File: config.mk
export PLATFORM = ihp-sg13g2
export DESIGN_NAME = addrgen_2_a
export DESIGN_NICKNAME = d
export VERILOG_FILES = /design/src/rtl/addrgen_2_a.sv
export SDC_FILE = /design/constraint.sdc
export NUM_CORES = 1
export LEC_CHECK = 0
export CORE_MARGIN = 20
export CORE_UTILIZATION = 60
export DETAILED_ROUTE_END_ITERATION = 10
export DONT_BUFFER_PORTS = 1
export GPL_TIMING_DRIVEN = 1
export PLACE_DENSITY_LB_ADDON = 0.08
export SETUP_SLACK_MARGIN = 0.5
export SYNTH_ARGS = -nofsm -noshare
export SYNTH_HDL_FRONTEND = slang
export SYNTH_SLANG_ARGS = --single-unit
File: constraint.sdc
create_clock -name clk -period 4 [get_ports clk]
set_input_delay 0.2 -clock clk [delete_from_list [all_inputs] [get_ports clk]]
set_output_delay 0.2 -clock clk [all_outputs]
set_load 0.02 [all_outputs]
File: src/rtl/addrgen_2_a.sv
// addrgen_2_a: write-side address generator for frame RAM2 port A.
// Takes a valid/ready pixel stream with a start-of-frame marker and writes
// one full frame (addresses 0..FRAME_PIXELS-1), then pulses frame_done.
module addrgen_2_a #(
  parameter int FRAME_PIXELS = 153600,
  parameter int ADDR_W       = 18,
  parameter int DATA_W       = 8,
  parameter bit CONTINUOUS   = 1'b0
) (
  input  logic              clk,
  input  logic              Reset_Main,
  input  logic              arm,
  input  logic              pix_valid,
  input  logic              pix_sof,
  input  logic [DATA_W-1:0] pix_data,
  output logic              pix_ready,
  output logic [ADDR_W-1:0] addr_2a,
  output logic [DATA_W-1:0] din_2a,
  output logic              we_2a,
  output logic              en_ram2a,
  output logic              busy,
  output logic              frame_done,
  output logic              sof_err
);

  typedef enum logic [1:0] {
    IDLE  = 2'd0,
    ARMED = 2'd1,
    WRITE = 2'd2,
    DONE  = 2'd3
  } state_t;

  localparam logic [ADDR_W-1:0] LAST_ADDR = ADDR_W'(FRAME_PIXELS - 1);
  localparam logic [ADDR_W-1:0] ONE       = ADDR_W'(1);
  localparam bit                ONE_PIXEL = (FRAME_PIXELS == 1);

  state_t            state;
  state_t            state_nxt;
  logic [ADDR_W-1:0] cnt;
  logic [ADDR_W-1:0] cnt_nxt;
  logic              wr_nxt;
  logic [ADDR_W-1:0] wr_addr_nxt;
  logic              err_nxt;
  logic              accept;

  // The block only listens to the source while a frame is being captured.
  assign pix_ready = (state == ARMED) || (state == WRITE);
  assign busy      = pix_ready;
  assign accept    = pix_valid & pix_ready;
  assign en_ram2a  = we_2a;

  // Next-state, counter and write-request decode; a start-of-frame pixel
  // always restarts the frame at address 0, even mid-frame.
  always_comb begin
    state_nxt   = state;
    cnt_nxt     = cnt;
    wr_nxt      = 1'b0;
    wr_addr_nxt = cnt;
    err_nxt     = sof_err;
    case (state)
      IDLE: begin
        if (arm) begin
          state_nxt = ARMED;
          cnt_nxt   = '0;
          err_nxt   = 1'b0;
        end
      end
      ARMED: begin
        if (accept && pix_sof) begin
          wr_nxt      = 1'b1;
          wr_addr_nxt = '0;
          if (ONE_PIXEL) begin
            state_nxt = DONE;
            cnt_nxt   = '0;
          end else begin
            state_nxt = WRITE;
            cnt_nxt   = ONE;
          end
        end
      end
      WRITE: begin
        if (accept) begin
          wr_nxt = 1'b1;
          if (pix_sof) begin
            err_nxt     = 1'b1;
            wr_addr_nxt = '0;
            if (ONE_PIXEL) begin
              state_nxt = DONE;
              cnt_nxt   = '0;
            end else begin
              cnt_nxt = ONE;
            end
          end else if (cnt == LAST_ADDR) begin
            state_nxt = DONE;
            cnt_nxt   = '0;
          end else begin
            cnt_nxt = cnt + ONE;
          end
        end
      end
      DONE: begin
        state_nxt = CONTINUOUS ? ARMED : IDLE;
      end
      default: begin
        state_nxt = IDLE;
        cnt_nxt   = '0;
      end
    endcase
  end

  // State, counter and registered RAM-port outputs; address and data hold
  // their last value between writes.
  always_ff @(posedge clk) begin
    if (Reset_Main) begin
      state      <= IDLE;
      cnt        <= '0;
      we_2a      <= 1'b0;
      addr_2a    <= '0;
      din_2a     <= '0;
      frame_done <= 1'b0;
      sof_err    <= 1'b0;
    end else begin
      state      <= state_nxt;
      cnt        <= cnt_nxt;
      we_2a      <= wr_nxt;
      frame_done <= (state == DONE);
      sof_err    <= err_nxt;
      if (wr_nxt) begin
        addr_2a <= wr_addr_nxt;
        din_2a  <= pix_data;
      end
    end
  end

endmodule

==> results, run 1 <==
- TritonCTS built the clock tree.
- The number of antenna diodes in the final layout is 0.
- The total power of the final layout is 903.7 µW.
- The design received a total of 0 well taps at floorplan.
- The critical path data required time is 4.11 ns.
- The number of rows in the core area is 22.
- For this design the static power due to leakage is 152.1 nW.
- The critical path in this run is classified as reg -> reg.
- Clock tree synthesis found a total of 49 sinks.
- At the later pin of the worst-skew pair, clock insertion delay measures 0.22 ns.
- The number of hold violations in the final report is 0.
- The core region area is 7185 µm².
- The worst setup path is launched from a register.
- For this design the ratio of total power to cell area is 181.3 nW/µm².
- The total half-perimeter wirelength after legalization and detailed placement is 5698 µm.
- The run finished with clean final reports.
- Once the clock tree was built, the resizer swapped 0 gates to a different size.
- The post-route worst hold slack is 0.02456 ns.
- The total congestion overflow after global routing is 0.
- The number of pins exceeding their max-slew limit in the final report is 0.
- The post-synthesis area per instance is 15.65 µm².
- The tightest min-delay check is of the in -> reg type.
- The multi-input combinational cells in the finished layout cover a total of 1905 µm².
- The count of routing violations after the opening detailed-route iteration is 132.
- Using the TritonRoute via totals, the vias-per-cell ratio works out to 5.819.
- IR analysis of the VDD net gives a maximum drop of 0.003569 V.
- In the layout the commonest cells are nand2_1, a21oi_1, dfrbpq_1, tiehi.
- The die footprint is 16080 µm².
- The area occupied by registers is 2400 µm².
- The number of remaining DRC errors is 0.
- The data arrival time at the worst-slack endpoint is 1.72 ns.
- The final critical path takes up 40.40% of the cycle.
- Summed over all nets, wire length on Metal4 after detailed routing comes to 113 µm.
- The die extent in x is 126.8 µm.
- For this run, the number of Yosys warnings is 1.
- The highest metal layer carrying signal wires in the routed design is Metal4.
- The minimum clock period after layout is 1.616 ns.
- Setup repair after global routing left no endpoint under its margin.
- The pin count of the biggest net entering global routing is 36.
- Compared with the post-synthesis result, the final layout area differs by 10.27%.
- Setup violations remaining at the end of the flow were counted as 0.
- The actual transition at the worst max-transition pin is 0.4177 ns.
- The length of routed wiring on Metal2 is 4091 µm.
- The number of hold buffers added after CTS was 0.
- The detailed-router iteration count before antenna repair is 4.
- The netlist uses 28 different library cells.
- Port buffering added 0 buffers.
- Fill cells in the final layout number 359.
- The detail route stage leaves a number of antenna-violating nets equal to 0.
- At the end of the flow, the number of nets in the layout was 356.
- The first global-routing pass estimated 12040 µm of wire.
- The upper clock frequency limit is 618.8 MHz.
- The maximum root-to-sink buffer count is 2.
- The via count of the first global-routing pass came to 1989.
- The largest fanout of any net on the critical path is 8.
- The root buffer selected by CTS is buf_4.
- The routed via count is 2025.
- The length of routed Metal3 wiring is 3376 µm.
- The smallest setup slack after layout is 2.384 ns.
- The worst relative slew slack is 83.34%.
- The element type at the critical path end is a register.
- The number of max-fanout violations in the final report is 0.
- At the placement stage, the worst setup path has a slack of 2.450 ns.
- The clock skew after layout is 0.005082 ns.
- The die is 126.8 µm tall.
- After routing, the total negative slack on setup checks comes to 0 ns.
- Buffers added to address setup during post-CTS repair amount to 0.
- The number of instances in the synthesized netlist is 289.
- The total routing resource utilization after global routing is 6.626%.
- The H-tree depth is 3.
- The weighted congestion reported at the end of routability-driven placement is 0.5017.
- After synthesis the netlist holds a flip-flop and latch count of 49.
- Of the synthesized area, sequential elements account for 53.09%.
- Max-cap violations in this run came to 0.
- The most used flip-flop cell after synthesis is dfrbpq_1.
- The most common cell after layout, fill and taps aside is nand2_1.
- The effective utilization at floorplan is 62.93%.
- The number of instances in the placed design is 332.
- The number of clock buffers added by TritonCTS is 9.
- The share of post-route cells with drive strength above 1 is 3.736%.
- The average wire length per cell after detail routing is 21.79 µm.
- The final standard cell count with taps included and fillers excluded is 348.
- The I/O pin count is 45.
- The summed instance area of the synthesized netlist is 4521 µm².
- The number of antenna violations at the first check in global routing is 0.
- The clock transition at the register clock pins on the worst setup and hold paths after CTS is 0.05 ns.
- The wire length reported by the detailed router is 7582 µm.
[flip-flops by register name (all words and copies together) (netlist names)]
register and flops:
addr_2a 18, cnt 18, din_2a 8, state 2
en_ram2a 1, frame_done 1, sof_err 1
[synthesized netlist by cell type, types with 2 or more instances]
cell / number / area share, %
nor3_1: 9 / 1.8
inv_1: 10 / 1.2
o21ai_1: 17 / 3.4
a21oi_1: 53 / 11
nand2b_1: 8 / 1.6
nand2_1: 60 / 9.6
mux2_1: 3 / 1.2
and3_1: 2 / 0.56
nand3_1: 6 / 1.2
nand3b_1: 11 / 3.1
nor2b_1: 4 / 0.80
nand4_1: 7 / 1.7
nor4_1: 2 / 0.48
nor2_1: 12 / 1.9
and2_1: 7 / 1.4
buf_1: 18 / 2.9
dfrbpq_1: 49 / 53
[final timing paths]
check	from	end	slack, ns	cells past startpoint
min	Reset_Main	state[0]	0.02	1
min reg2reg	state[1]	frame_done	0.29	2
max	cnt[1]	state[0]	2.38	5
max reg2reg	cnt[1]	state[0]	2.38	5
[metrics by stage]
stage | utilization, % | area [µm²]
after global placement | 67.05 | 4817
after floorplan | - | 4870
after detailed placement | 67.05 | 4817
after global routing | 69.39 | 4986
final | 69.39 | 4986
after CTS | 69.39 | 4986
[routing by layer]
metal,global-route usage [%],up-vias
Metal1,-,1079
Metal2,17.35,925
Metal3,10.09,21
Metal4,0,0
Metal5,0,-
[critical path: stages (launching register included)]
cell and delay [ns]:
dfrbpq_1 0.25, nand4_1 0.33, nor3_2 0.29, nand4_1 0.34, or3_1 0.22, a21oi_2 0.06
[power breakdown]
| group | switching, mW | total (mW) | internal, mW |
|---|---|---|---|
| Clock | 0.109 | 0.197 | 0.0883 |
| Sequential | 0.00431 | 0.671 | 0.666 |
| Combinational | 0.0255 | 0.0360 | 0.0105 |
| Total | 0.138 | 0.904 | 0.765 |
[kinds of logic (layout without fill, tap and decap cells)]
family          Yosys count  after routing  share of synthesized area [%]
flops                    49             49                          53.09
mux                       3              3                          1.204
buf+inv                  29             40                          4.615
xor+xnor                  1              1                         0.3210
simple gates            134            134                          25.96
compound gates           72             72                          14.65
other cells               1             49                         0.1605
[layout make-up]
class,count,share of cell area (%)
clock inverters,7,0.7642
clock buffers,9,2.620
inverters,10,1.092
multi-input cells,210,38.21
flip-flops and latches,49,48.14
tie cells,49,7.132
repair buffers,14,2.038
(Power assumes the default switching activity.)
==> run 2, diff against run 1 <==
--- a/config.mk
+++ b/config.mk
@@ -5,8 +5,9 @@
 export SDC_FILE = /design/constraint.sdc
 export NUM_CORES = 1
 export LEC_CHECK = 0
+export ABC_AREA = 1
 export CORE_MARGIN = 20
-export CORE_UTILIZATION = 60
+export CORE_UTILIZATION = 55
 export DETAILED_ROUTE_END_ITERATION = 10
 export DONT_BUFFER_PORTS = 1
 export GPL_TIMING_DRIVEN = 1
==> constraint.sdc (replaced) <==
create_clock -name clk -period 1.32 [get_ports clk]
set_input_delay 0.066 -clock clk [delete_from_list [all_inputs] [get_ports clk]]
set_output_delay 0.066 -clock clk [all_outputs]
set_load 0.02 [all_outputs]
==> results, run 2 <==
- The element type at the critical path end is a register (unchanged).
- The number of max-fanout violations in the final report came to 0 (unchanged).
- The minimum clock period after layout was 1.754 ns (was 1.616 ns).
- The multiplexer share of the synthesized area is 0% (was 1.204%).
- The total half-perimeter wirelength after legalization and detailed placement is 5858 µm (was 5698 µm).
- The final layout net count is 462 (was 356).
- The die extent in y came to 128.1 µm (was 126.8 µm).
- The most area-hungry cell type in the Yosys netlist is dfrbpq_1 (unchanged).
- The weighted congestion reported at the end of routability-driven placement was 0.4917 (was 0.5017).
- The number of rows in the core area is 22 (unchanged).
- The fraction of the mapped netlist area in compound gates was 15.56% (was 14.65%).
- The core region area came to 7305 µm² (was 7185 µm²).
- Leading cell types in the layout, fill and taps excluded: buf_1, tiehi, dfrbpq_1 (was nand2_1, a21oi_1, dfrbpq_1, tiehi).
- The final standard cell count with taps included and fillers excluded is 454 (was 348).
- The number of buffers inserted during clock tree synthesis came to 9 (unchanged).
- The post-synthesis share of cell area spent on and, or, nand and nor gates is 20.54% (was 25.96%).
- The final reports fail on negative hold slack, negative setup slack.
- The effective utilization at floorplan is 58.42% (was 62.93%).
- The number of clock sinks is 49 (unchanged).
- The type of the worst setup path is reg -> reg (unchanged).
- The number of buffers added to fix hold violations after cts is 8 (was 0).
- The share of post-route cells with drive strength above 1 was 40.09% (was 3.736%).
- The cell leakage power is 103.4 nW (was 152.1 nW).
- The critical path data required time was 1.44 ns (was 4.11 ns).
- The area share of the largest cell type after synthesis was 56.25% (was 53.09%).
- The maximum root-to-sink buffer count was 2 (unchanged).
- The layout-stage area growth over the synthesis result is 58.97% (was 10.27%).
- Result of the run: finished, violations left (was completed).
- The number of instances in the placed design came to 344 (was 332).
- The actual transition at the worst max-transition pin is 0.2504 ns (was 0.4177 ns).
- The portion of the clock cycle consumed by the worst path in the final layout is 132.8% (was 40.40%).
- The smallest setup slack after layout is -0.4336 ns (was 2.384 ns).
- The data arrival time at the worst-slack endpoint is 1.87 ns (was 1.72 ns).
- The total congestion overflow after global routing was 0 (unchanged).
- The power density of the placed cells is 475.6 nW/µm² (was 181.3 nW/µm²).
- The commonest register cell after synthesis is dfrbpq_1 (unchanged).
- The clock skew after layout is 0.01188 ns (was 0.005082 ns).
- The pin count of the biggest net entering global routing was 18 (was 36).
- The quantity of I/O buffers inserted on ports was 0 (unchanged).
- The largest fanout of any net on the critical path is 3 (was 8).
- The total power of the final layout is 3.227 mW (was 903.7 µW).
- The number of hold violations in the final report was 16 (was 0).
- The worst-case vdd ir drop is 0.006763 V (was 0.003569 V).
- The number of warning messages in the yosys log was 1 (unchanged).
- The clock transition at the register clock pins on the worst setup and hold paths after CTS was 0.06 ns (was 0.05 ns).
- The post-route worst hold slack came to -0.1254 ns (was 0.02456 ns).
- The detailed-router iteration count before antenna repair is 5 (was 4).
- The root buffer selected by CTS is buf_4 (unchanged).
- The most common cell after layout, fill and taps aside is buf_1 (was nand2_1).
- The TritonCTS clock tree is done (unchanged).
- The number of antenna violations at the first check in global routing is 0 (unchanged).
- The combinational family with the most area after synthesis was simple AND/OR/NAND/NOR gates (unchanged).
- The sequential cell area fraction in the yosys report was 56.25% (was 53.09%).
- The average wire length per cell after detail routing is 33.63 µm (was 21.79 µm).
- The minimum setup slack after placement is -0.04094 ns (was 2.450 ns).
- The I/O pin count is 45 (unchanged).
- The path type of the worst min-delay path is in -> reg (unchanged).
- The source-to-sink clock delay at the later pin of the worst-skew pair is 0.25 ns (was 0.22 ns).
- The type of origin of the critical path is a register (unchanged).
- The via count of the first global-routing pass is 2545 (was 1989).
- The wire length of the first global-routing pass is 17430 µm (was 12040 µm).
- Biggest regs: addr_2a x18, cnt x18, din_2a x8 (unchanged).
- The setup violation total in the final timing report is 16 (was 0).
- The per-cell via count in the routed design is 6.555 (was 5.819).
- The number of remaining DRC errors is 0 (unchanged).
- The max-cap violation count came to 0 (unchanged).
- The upper clock frequency limit is 570.3 MHz (was 618.8 MHz).
- The number of instances in the synthesized netlist is 275 (was 289).
- The H-tree depth is 3 (unchanged).
- The flop and latch count out of synthesis is 49 (unchanged).
- Largest cells by area after synthesis: dfrbpq_1, a21oi_1, nor2_1 (was dfrbpq_1, a21oi_1, nand2_1).
- The xor and xnor fraction of the mapped netlist area came to 0% (was 0.3210%).
- The post-synthesis area per instance is 15.52 µm² (was 15.65 µm²).
- The worst relative slew slack is 90.01% (was 83.34%).
- The total routing resource utilization after global routing is 9.856% (was 6.626%).
- Unrepaired setup endpoints after global routing: true (was false).
- Leading cell types by count after synthesis: a21oi_1, dfrbpq_1, inv_1 (was nand2_1, a21oi_1, dfrbpq_1).
- The count of routing violations after the opening detailed-route iteration came to 406 (was 132).
- The routed via count is 2976 (was 2025).
- The antenna cell count was 0 (unchanged).
- The summed instance area of the synthesized netlist is 4267 µm² (was 4521 µm²).
- The number of nets with antenna violations after detailed routing is 0 (unchanged).
- The wire length reported by the detailed router was 15270 µm (was 7582 µm).
- The die extent in x is 128.1 µm (was 126.8 µm).
- The tap cell instance count is 0 (unchanged).
- The count of distinct cell types in the synthesized netlist is 24 (was 28).
- The die footprint is 16410 µm² (was 16080 µm²).
- The number of pins exceeding their max-slew limit in the final report is 0 (unchanged).
-- run 2: cell types whose count changed after synthesis, moves of 6 or more --
cell,before,now
nand2_1,60,27
inv_1,10,37
nor2_1,12,36
nand3b_1,11,0
nand2b_1,8,1
and2_1,7,1
buf_1,18,12
-- run 2: what timing repair did --
item                                   4_1_cts  5_1_grt
endpoints found under the hold margin       24       16
cloned                                       0        0
setup endpoints to repair                   50       50
setup buffers                               74       12
pin swaps                                   22       34
gates resized for setup                     85       62
-- run 2: layer usage --
metal   vias to the layer above  wire length (µm)  GRT usage, %
Metal2                     1404              7254         27.47
Metal1                     1251                 -             -
Metal5                        -                24             0
Metal4                        2              2619         1.368
Metal3                      319              5368         12.64
-- run 2: final timing paths --
| path | end | startpoint | slack, ns | cells after the start |
|---|---|---|---|---|
| setup / recovery | cnt[16] | cnt[2] | -0.43 | 10 |
| hold / removal | cnt[14] | Reset_Main | -0.13 | 1 |
| setup reg to reg | cnt[16] | cnt[2] | -0.43 | 10 |
| hold reg to reg | cnt[13] | cnt[13] | 0.32 | 2 |
-- run 2: cell families after synthesis --
| kind of cell | after synthesis |
|---|---|
| flops | 49 |
| other cells | 1 |
| simple gates | 101 |
| compound gates | 71 |
| buf+inv | 53 |
-- run 2: area by class of cell --
type / count / area, µm²
clock buffer: 9 / 130.6
clock inverter: 7 / 38.10
fill: 159 / 520.7
inverter: 40 / 254.0
multi-input combinational: 172 / 2005
sequential: 49 / 2410
tie: 49 / 355.6
timing repair buffer: 128 / 1591
-- run 2: power by group --
part | internal, mW | switching [mW]
sequential | 2.05 | 0.0357
clock | 0.269 | 0.397
combinational | 0.227 | 0.253
total | 2.54 | 0.686
-- run 2: critical path, stage by stage, from the launching register on --
cell and delay (ns):
dfrbpq_2 0.23, inv_2 0.06, nor3_2 0.12, nand4_1 0.20
nor3_2 0.13, nand4_1 0.23, nor3_2 0.19, nand3_1 0.22
nand2_1 0.09, nand3_1 0.08, a21oi_1 0.07
-- run 2: per-stage QoR --
step	util (%)	instance area, µm²	setup TNS, ns	hold slack (ns)
6_report	92.87	6784	-3.723	-0.1254
3_5_place_dp	68.01	4968	-0.08349	0.1315
5_1_grt	92.87	6784	-4.780	-0.1365
3_3_place_gp	68.01	4968	0	0.1273
2_1_floorplan	-	4955	-0.1145	0.2068
4_1_cts	85.87	6272	-0.1776	-0.1210
==> run 3, diff against run 2 <==
--- a/config.mk
+++ b/config.mk
@@ -5,14 +5,14 @@
 export SDC_FILE = /design/constraint.sdc
 export NUM_CORES = 1
 export LEC_CHECK = 0
-export ABC_AREA = 1
 export CORE_MARGIN = 20
-export CORE_UTILIZATION = 55
+export CORE_UTILIZATION = 35
 export DETAILED_ROUTE_END_ITERATION = 10
 export DONT_BUFFER_PORTS = 1
 export GPL_TIMING_DRIVEN = 1
 export PLACE_DENSITY_LB_ADDON = 0.08
 export SETUP_SLACK_MARGIN = 0.5
+export SLEW_MARGIN = 20
 export SYNTH_ARGS = -nofsm -noshare
 export SYNTH_HDL_FRONTEND = slang
 export SYNTH_SLANG_ARGS = --single-unit
==> results, run 3 (synthesis gave the netlist of run 1 again) <==
- The number of max-fanout violations in the final report is 0 (unchanged).
- The path type of the worst min-delay path was in -> reg (unchanged).
- The core region area is 12420 µm² (was 7305 µm²).
- The number of antenna violations at the first check in global routing is 0 (unchanged).
- The max-cap violation count came to 0 (unchanged).
- The aggregate negative setup slack is 0 ns (was -3.723 ns).
- The clock transition at the register clock pins on the worst setup and hold paths after CTS was 0.05 ns (was 0.06 ns).
- Leading cell types in the layout, fill and taps excluded: tiehi, dfrbpq_1, buf_1 (was buf_1, tiehi, dfrbpq_1).
- The worst relative slew slack was 92.09% (was 90.01%).
- The length of routed Metal3 wiring is 3719 µm (was 5368 µm).
- The setup violation total in the final timing report is 0 (was 16).
- The final layout net count is 416 (was 462).
- The upper clock frequency limit is 913.3 MHz (was 570.3 MHz).
- The switching power share of the total came to 16.02% (was 21.25%).
- The number of rows in the core area came to 29 (was 22).
- The number of pins exceeding their max-slew limit in the final report is 0 (unchanged).
- The share of post-route cells with drive strength above 1 is 31.86% (was 40.09%).
- The number of nets with antenna violations after detailed routing came to 0 (unchanged).
- The proportion of power drawn by the clock network is 21.3% (was 20.6%).
- The H-tree depth is 3 (unchanged).
- Result of the run: finished, violations left (unchanged).
- Biggest regs: addr_2a x18, cnt x18, din_2a x8 (unchanged).
- The type of the worst setup path was reg -> reg (unchanged).
- The combinational group share of total power is 7.5% (was 14.9%).
- The pin count of the biggest net entering global routing is 36 (was 18).
- The proportion of power drawn by flip-flops and latches is 71.2% (was 64.5%).
- The maximum root-to-sink buffer count is 2 (unchanged).
- The die extent in y is 153.7 µm (was 128.1 µm).
- The effective utilization at floorplan is 36.41% (was 58.42%).
- The antenna cell count was 0 (unchanged).
- Violated checks: negative hold slack (was negative hold slack, negative setup slack).
- The largest fanout of any net on the critical path was 5 (was 3).
- The switching power is 458.0 µW (was 685.8 µW).
- The average wire length per cell after detail routing is 22.10 µm (was 33.63 µm).
- The minimum clock period after layout is 1.095 ns (was 1.754 ns).
- The wire length of the first global-routing pass is 14220 µm (was 17430 µm).
- The I/O pin count is 45 (unchanged).
- The worst-case vdd ir drop is 0.005268 V (was 0.006763 V).
- The source-to-sink clock delay at the later pin of the worst-skew pair is 0.24 ns (was 0.25 ns).
- The uppermost layer routed is Metal4 (was Metal5).
- The share of the core filled with cells in the final layout is 49.93% (was 92.87%).
- The clock skew after layout came to 0.004107 ns (was 0.01188 ns).
- The layout-stage area growth over the synthesis result is 37.12% (was 58.97%).
- The TritonCTS clock tree was done (unchanged).
- The critical path data required time is 1.44 ns (about the same).
- The total half-perimeter wirelength after legalization and detailed placement came to 6316 µm (was 5858 µm).
- The length of routed wiring on Metal2 was 5201 µm (was 7254 µm).
- The maximum single-stage delay on the critical path is 0.19 ns (was 0.23 ns).
- The via count of the first global-routing pass is 2254 (was 2545).
- The power density of the placed cells was 461.2 nW/µm² (was 475.6 nW/µm²).
- The number of clock sinks is 49 (unchanged).
- The critical path's slowest cell was dfrbpq_1 (was dfrbpq_2).
- The data arrival time at the worst-slack endpoint is 1.22 ns (was 1.87 ns).
- Cells along the critical path: nand4_1 > buf_2 > nor3_2 > buf_2 > buf_1 > a21oi_1 > nor3_2 > nor3_2 (was inv_2 > nor3_2 > nand4_1 > nor3_2 > nand4_1 > nor3_2 > nand3_1 > nand2_1 > nand3_1 > a21oi_1).
- The count of routing violations after the opening detailed-route iteration is 108 (was 406).
- The wire length reported by the detailed router is 9018 µm (was 15270 µm).
- The internal power is 2.401 mW (was 2.541 mW).
- The number of remaining DRC errors was 0 (unchanged).
- The die extent in x was 153.7 µm (was 128.1 µm).
- The total length of routed Metal4 wires is 96 µm (was 2619 µm).
- The weighted congestion reported at the end of routability-driven placement was 0.4985 (was 0.4917).
- The actual transition at the worst max-transition pin is 0.1984 ns (was 0.2504 ns).
- The number of hold violations in the final report was 31 (was 16).
- The quantity of I/O buffers inserted on ports is 0 (unchanged).
- The per-cell via count in the routed design came to 5.387 (was 6.555).
- The post-route worst hold slack is -0.1284 ns (was -0.1254 ns).
- The portion of the clock cycle consumed by the worst path in the final layout is 82.95% (was 132.8%).
- The die footprint is 23610 µm² (was 16410 µm²).
- The tap cell instance count came to 0 (unchanged).
- The total congestion overflow after global routing is 0 (unchanged).
- Unrepaired setup endpoints after global routing: true (unchanged).
- The most common cell after layout, fill and taps aside is tiehi (was buf_1).
- The root buffer selected by CTS is buf_4 (unchanged).
- The total routing resource utilization after global routing was 5.268% (was 9.856%).
- The number of buffers inserted during clock tree synthesis was 9 (unchanged).
- The element type at the critical path end is a register (unchanged).
- The routed via count is 2198 (was 2976).
- The type of origin of the critical path is a register (unchanged).
- The cell leakage power is 414.3 nW (was 103.4 nW).
- The detailed-router iteration count before antenna repair was 4 (was 5).
- The most used cell along the critical path was nor3_2 (unchanged).
==> run 3: routing by layer <==
layer | track usage (%) | vias to the layer above
Metal2 | 13.55 | 969
Metal3 | 8.168 | 24
Metal4 | 0 | 0
Metal1 | - | 1205
Metal5 | 0 | -
==> run 3: area by class of cell <==
cell class / count / area (µm²)
clock buffers: 9 / 130.6
clock inverters: 7 / 38.10
fillers: 753 / 6218
inverters: 10 / 54.43
multi-input cells: 210 / 2246
flip-flops and latches: 49 / 2417
tie cells: 49 / 355.6
repair buffers: 74 / 958.0
==> run 3: power by group through the flow <==
stage | Combinational, mW | Clock (mW) | Sequential, mW
2_1_floorplan | 0.135 | 0 | 2.06
4_1_cts | 0.177 | 0.639 | 2.03
3_5_place_dp | 0.123 | 0 | 2.06
3_3_place_gp | 0.123 | 0 | 2.06
6_report | 0.215 | 0.608 | 2.04
5_1_grt | 0.235 | 0.691 | 2.03
==> run 3: per-stage QoR <==
step           area (µm²)  setup WS [ns]  hold slack, ns  instances  total power [mW]
5_1_grt              6200         0.1589         -0.1412        408             2.959
3_5_place_dp         5091        0.04527          0.1334        348             2.187
3_3_place_gp         5091        0.08702          0.1354        348             2.188
6_report             6200         0.2251         -0.1284        408             2.859
4_1_cts              5793         0.2429         -0.1329        388             2.851
2_1_floorplan        5178        0.04342          0.1718        337             2.193
==> run 3: worst paths after layout <==
check | startpoint | end | slack, ns | depth (start not counted)
worst max-delay path | cnt[7] | cnt[13] | 0.23 | 8
worst min-delay path | Reset_Main | din_2a[3] | -0.13 | 1
worst max register to register | cnt[7] | cnt[13] | 0.23 | 8
worst min register to register | cnt[6] | addr_2a[6] | 0.31 | 2
==> run 3: timing repair <==
action / CTS / global route
setup buffers: 24 / 19
gates resized for setup: 72 / 38
setup endpoints to repair: 48 / 50
pin swaps: 21 / 18
hold endpoints to repair: 31 / 30
==> run 3: worst max-delay path, delay by kind of cell (launching register included) <==
kind                   cells  cell delay [ns]
AND/OR/NAND/NOR            4             0.36
buffers and inverters      3             0.34
flip-flops                 1             0.19
AO/OA/AOI/OAI              1             0.09
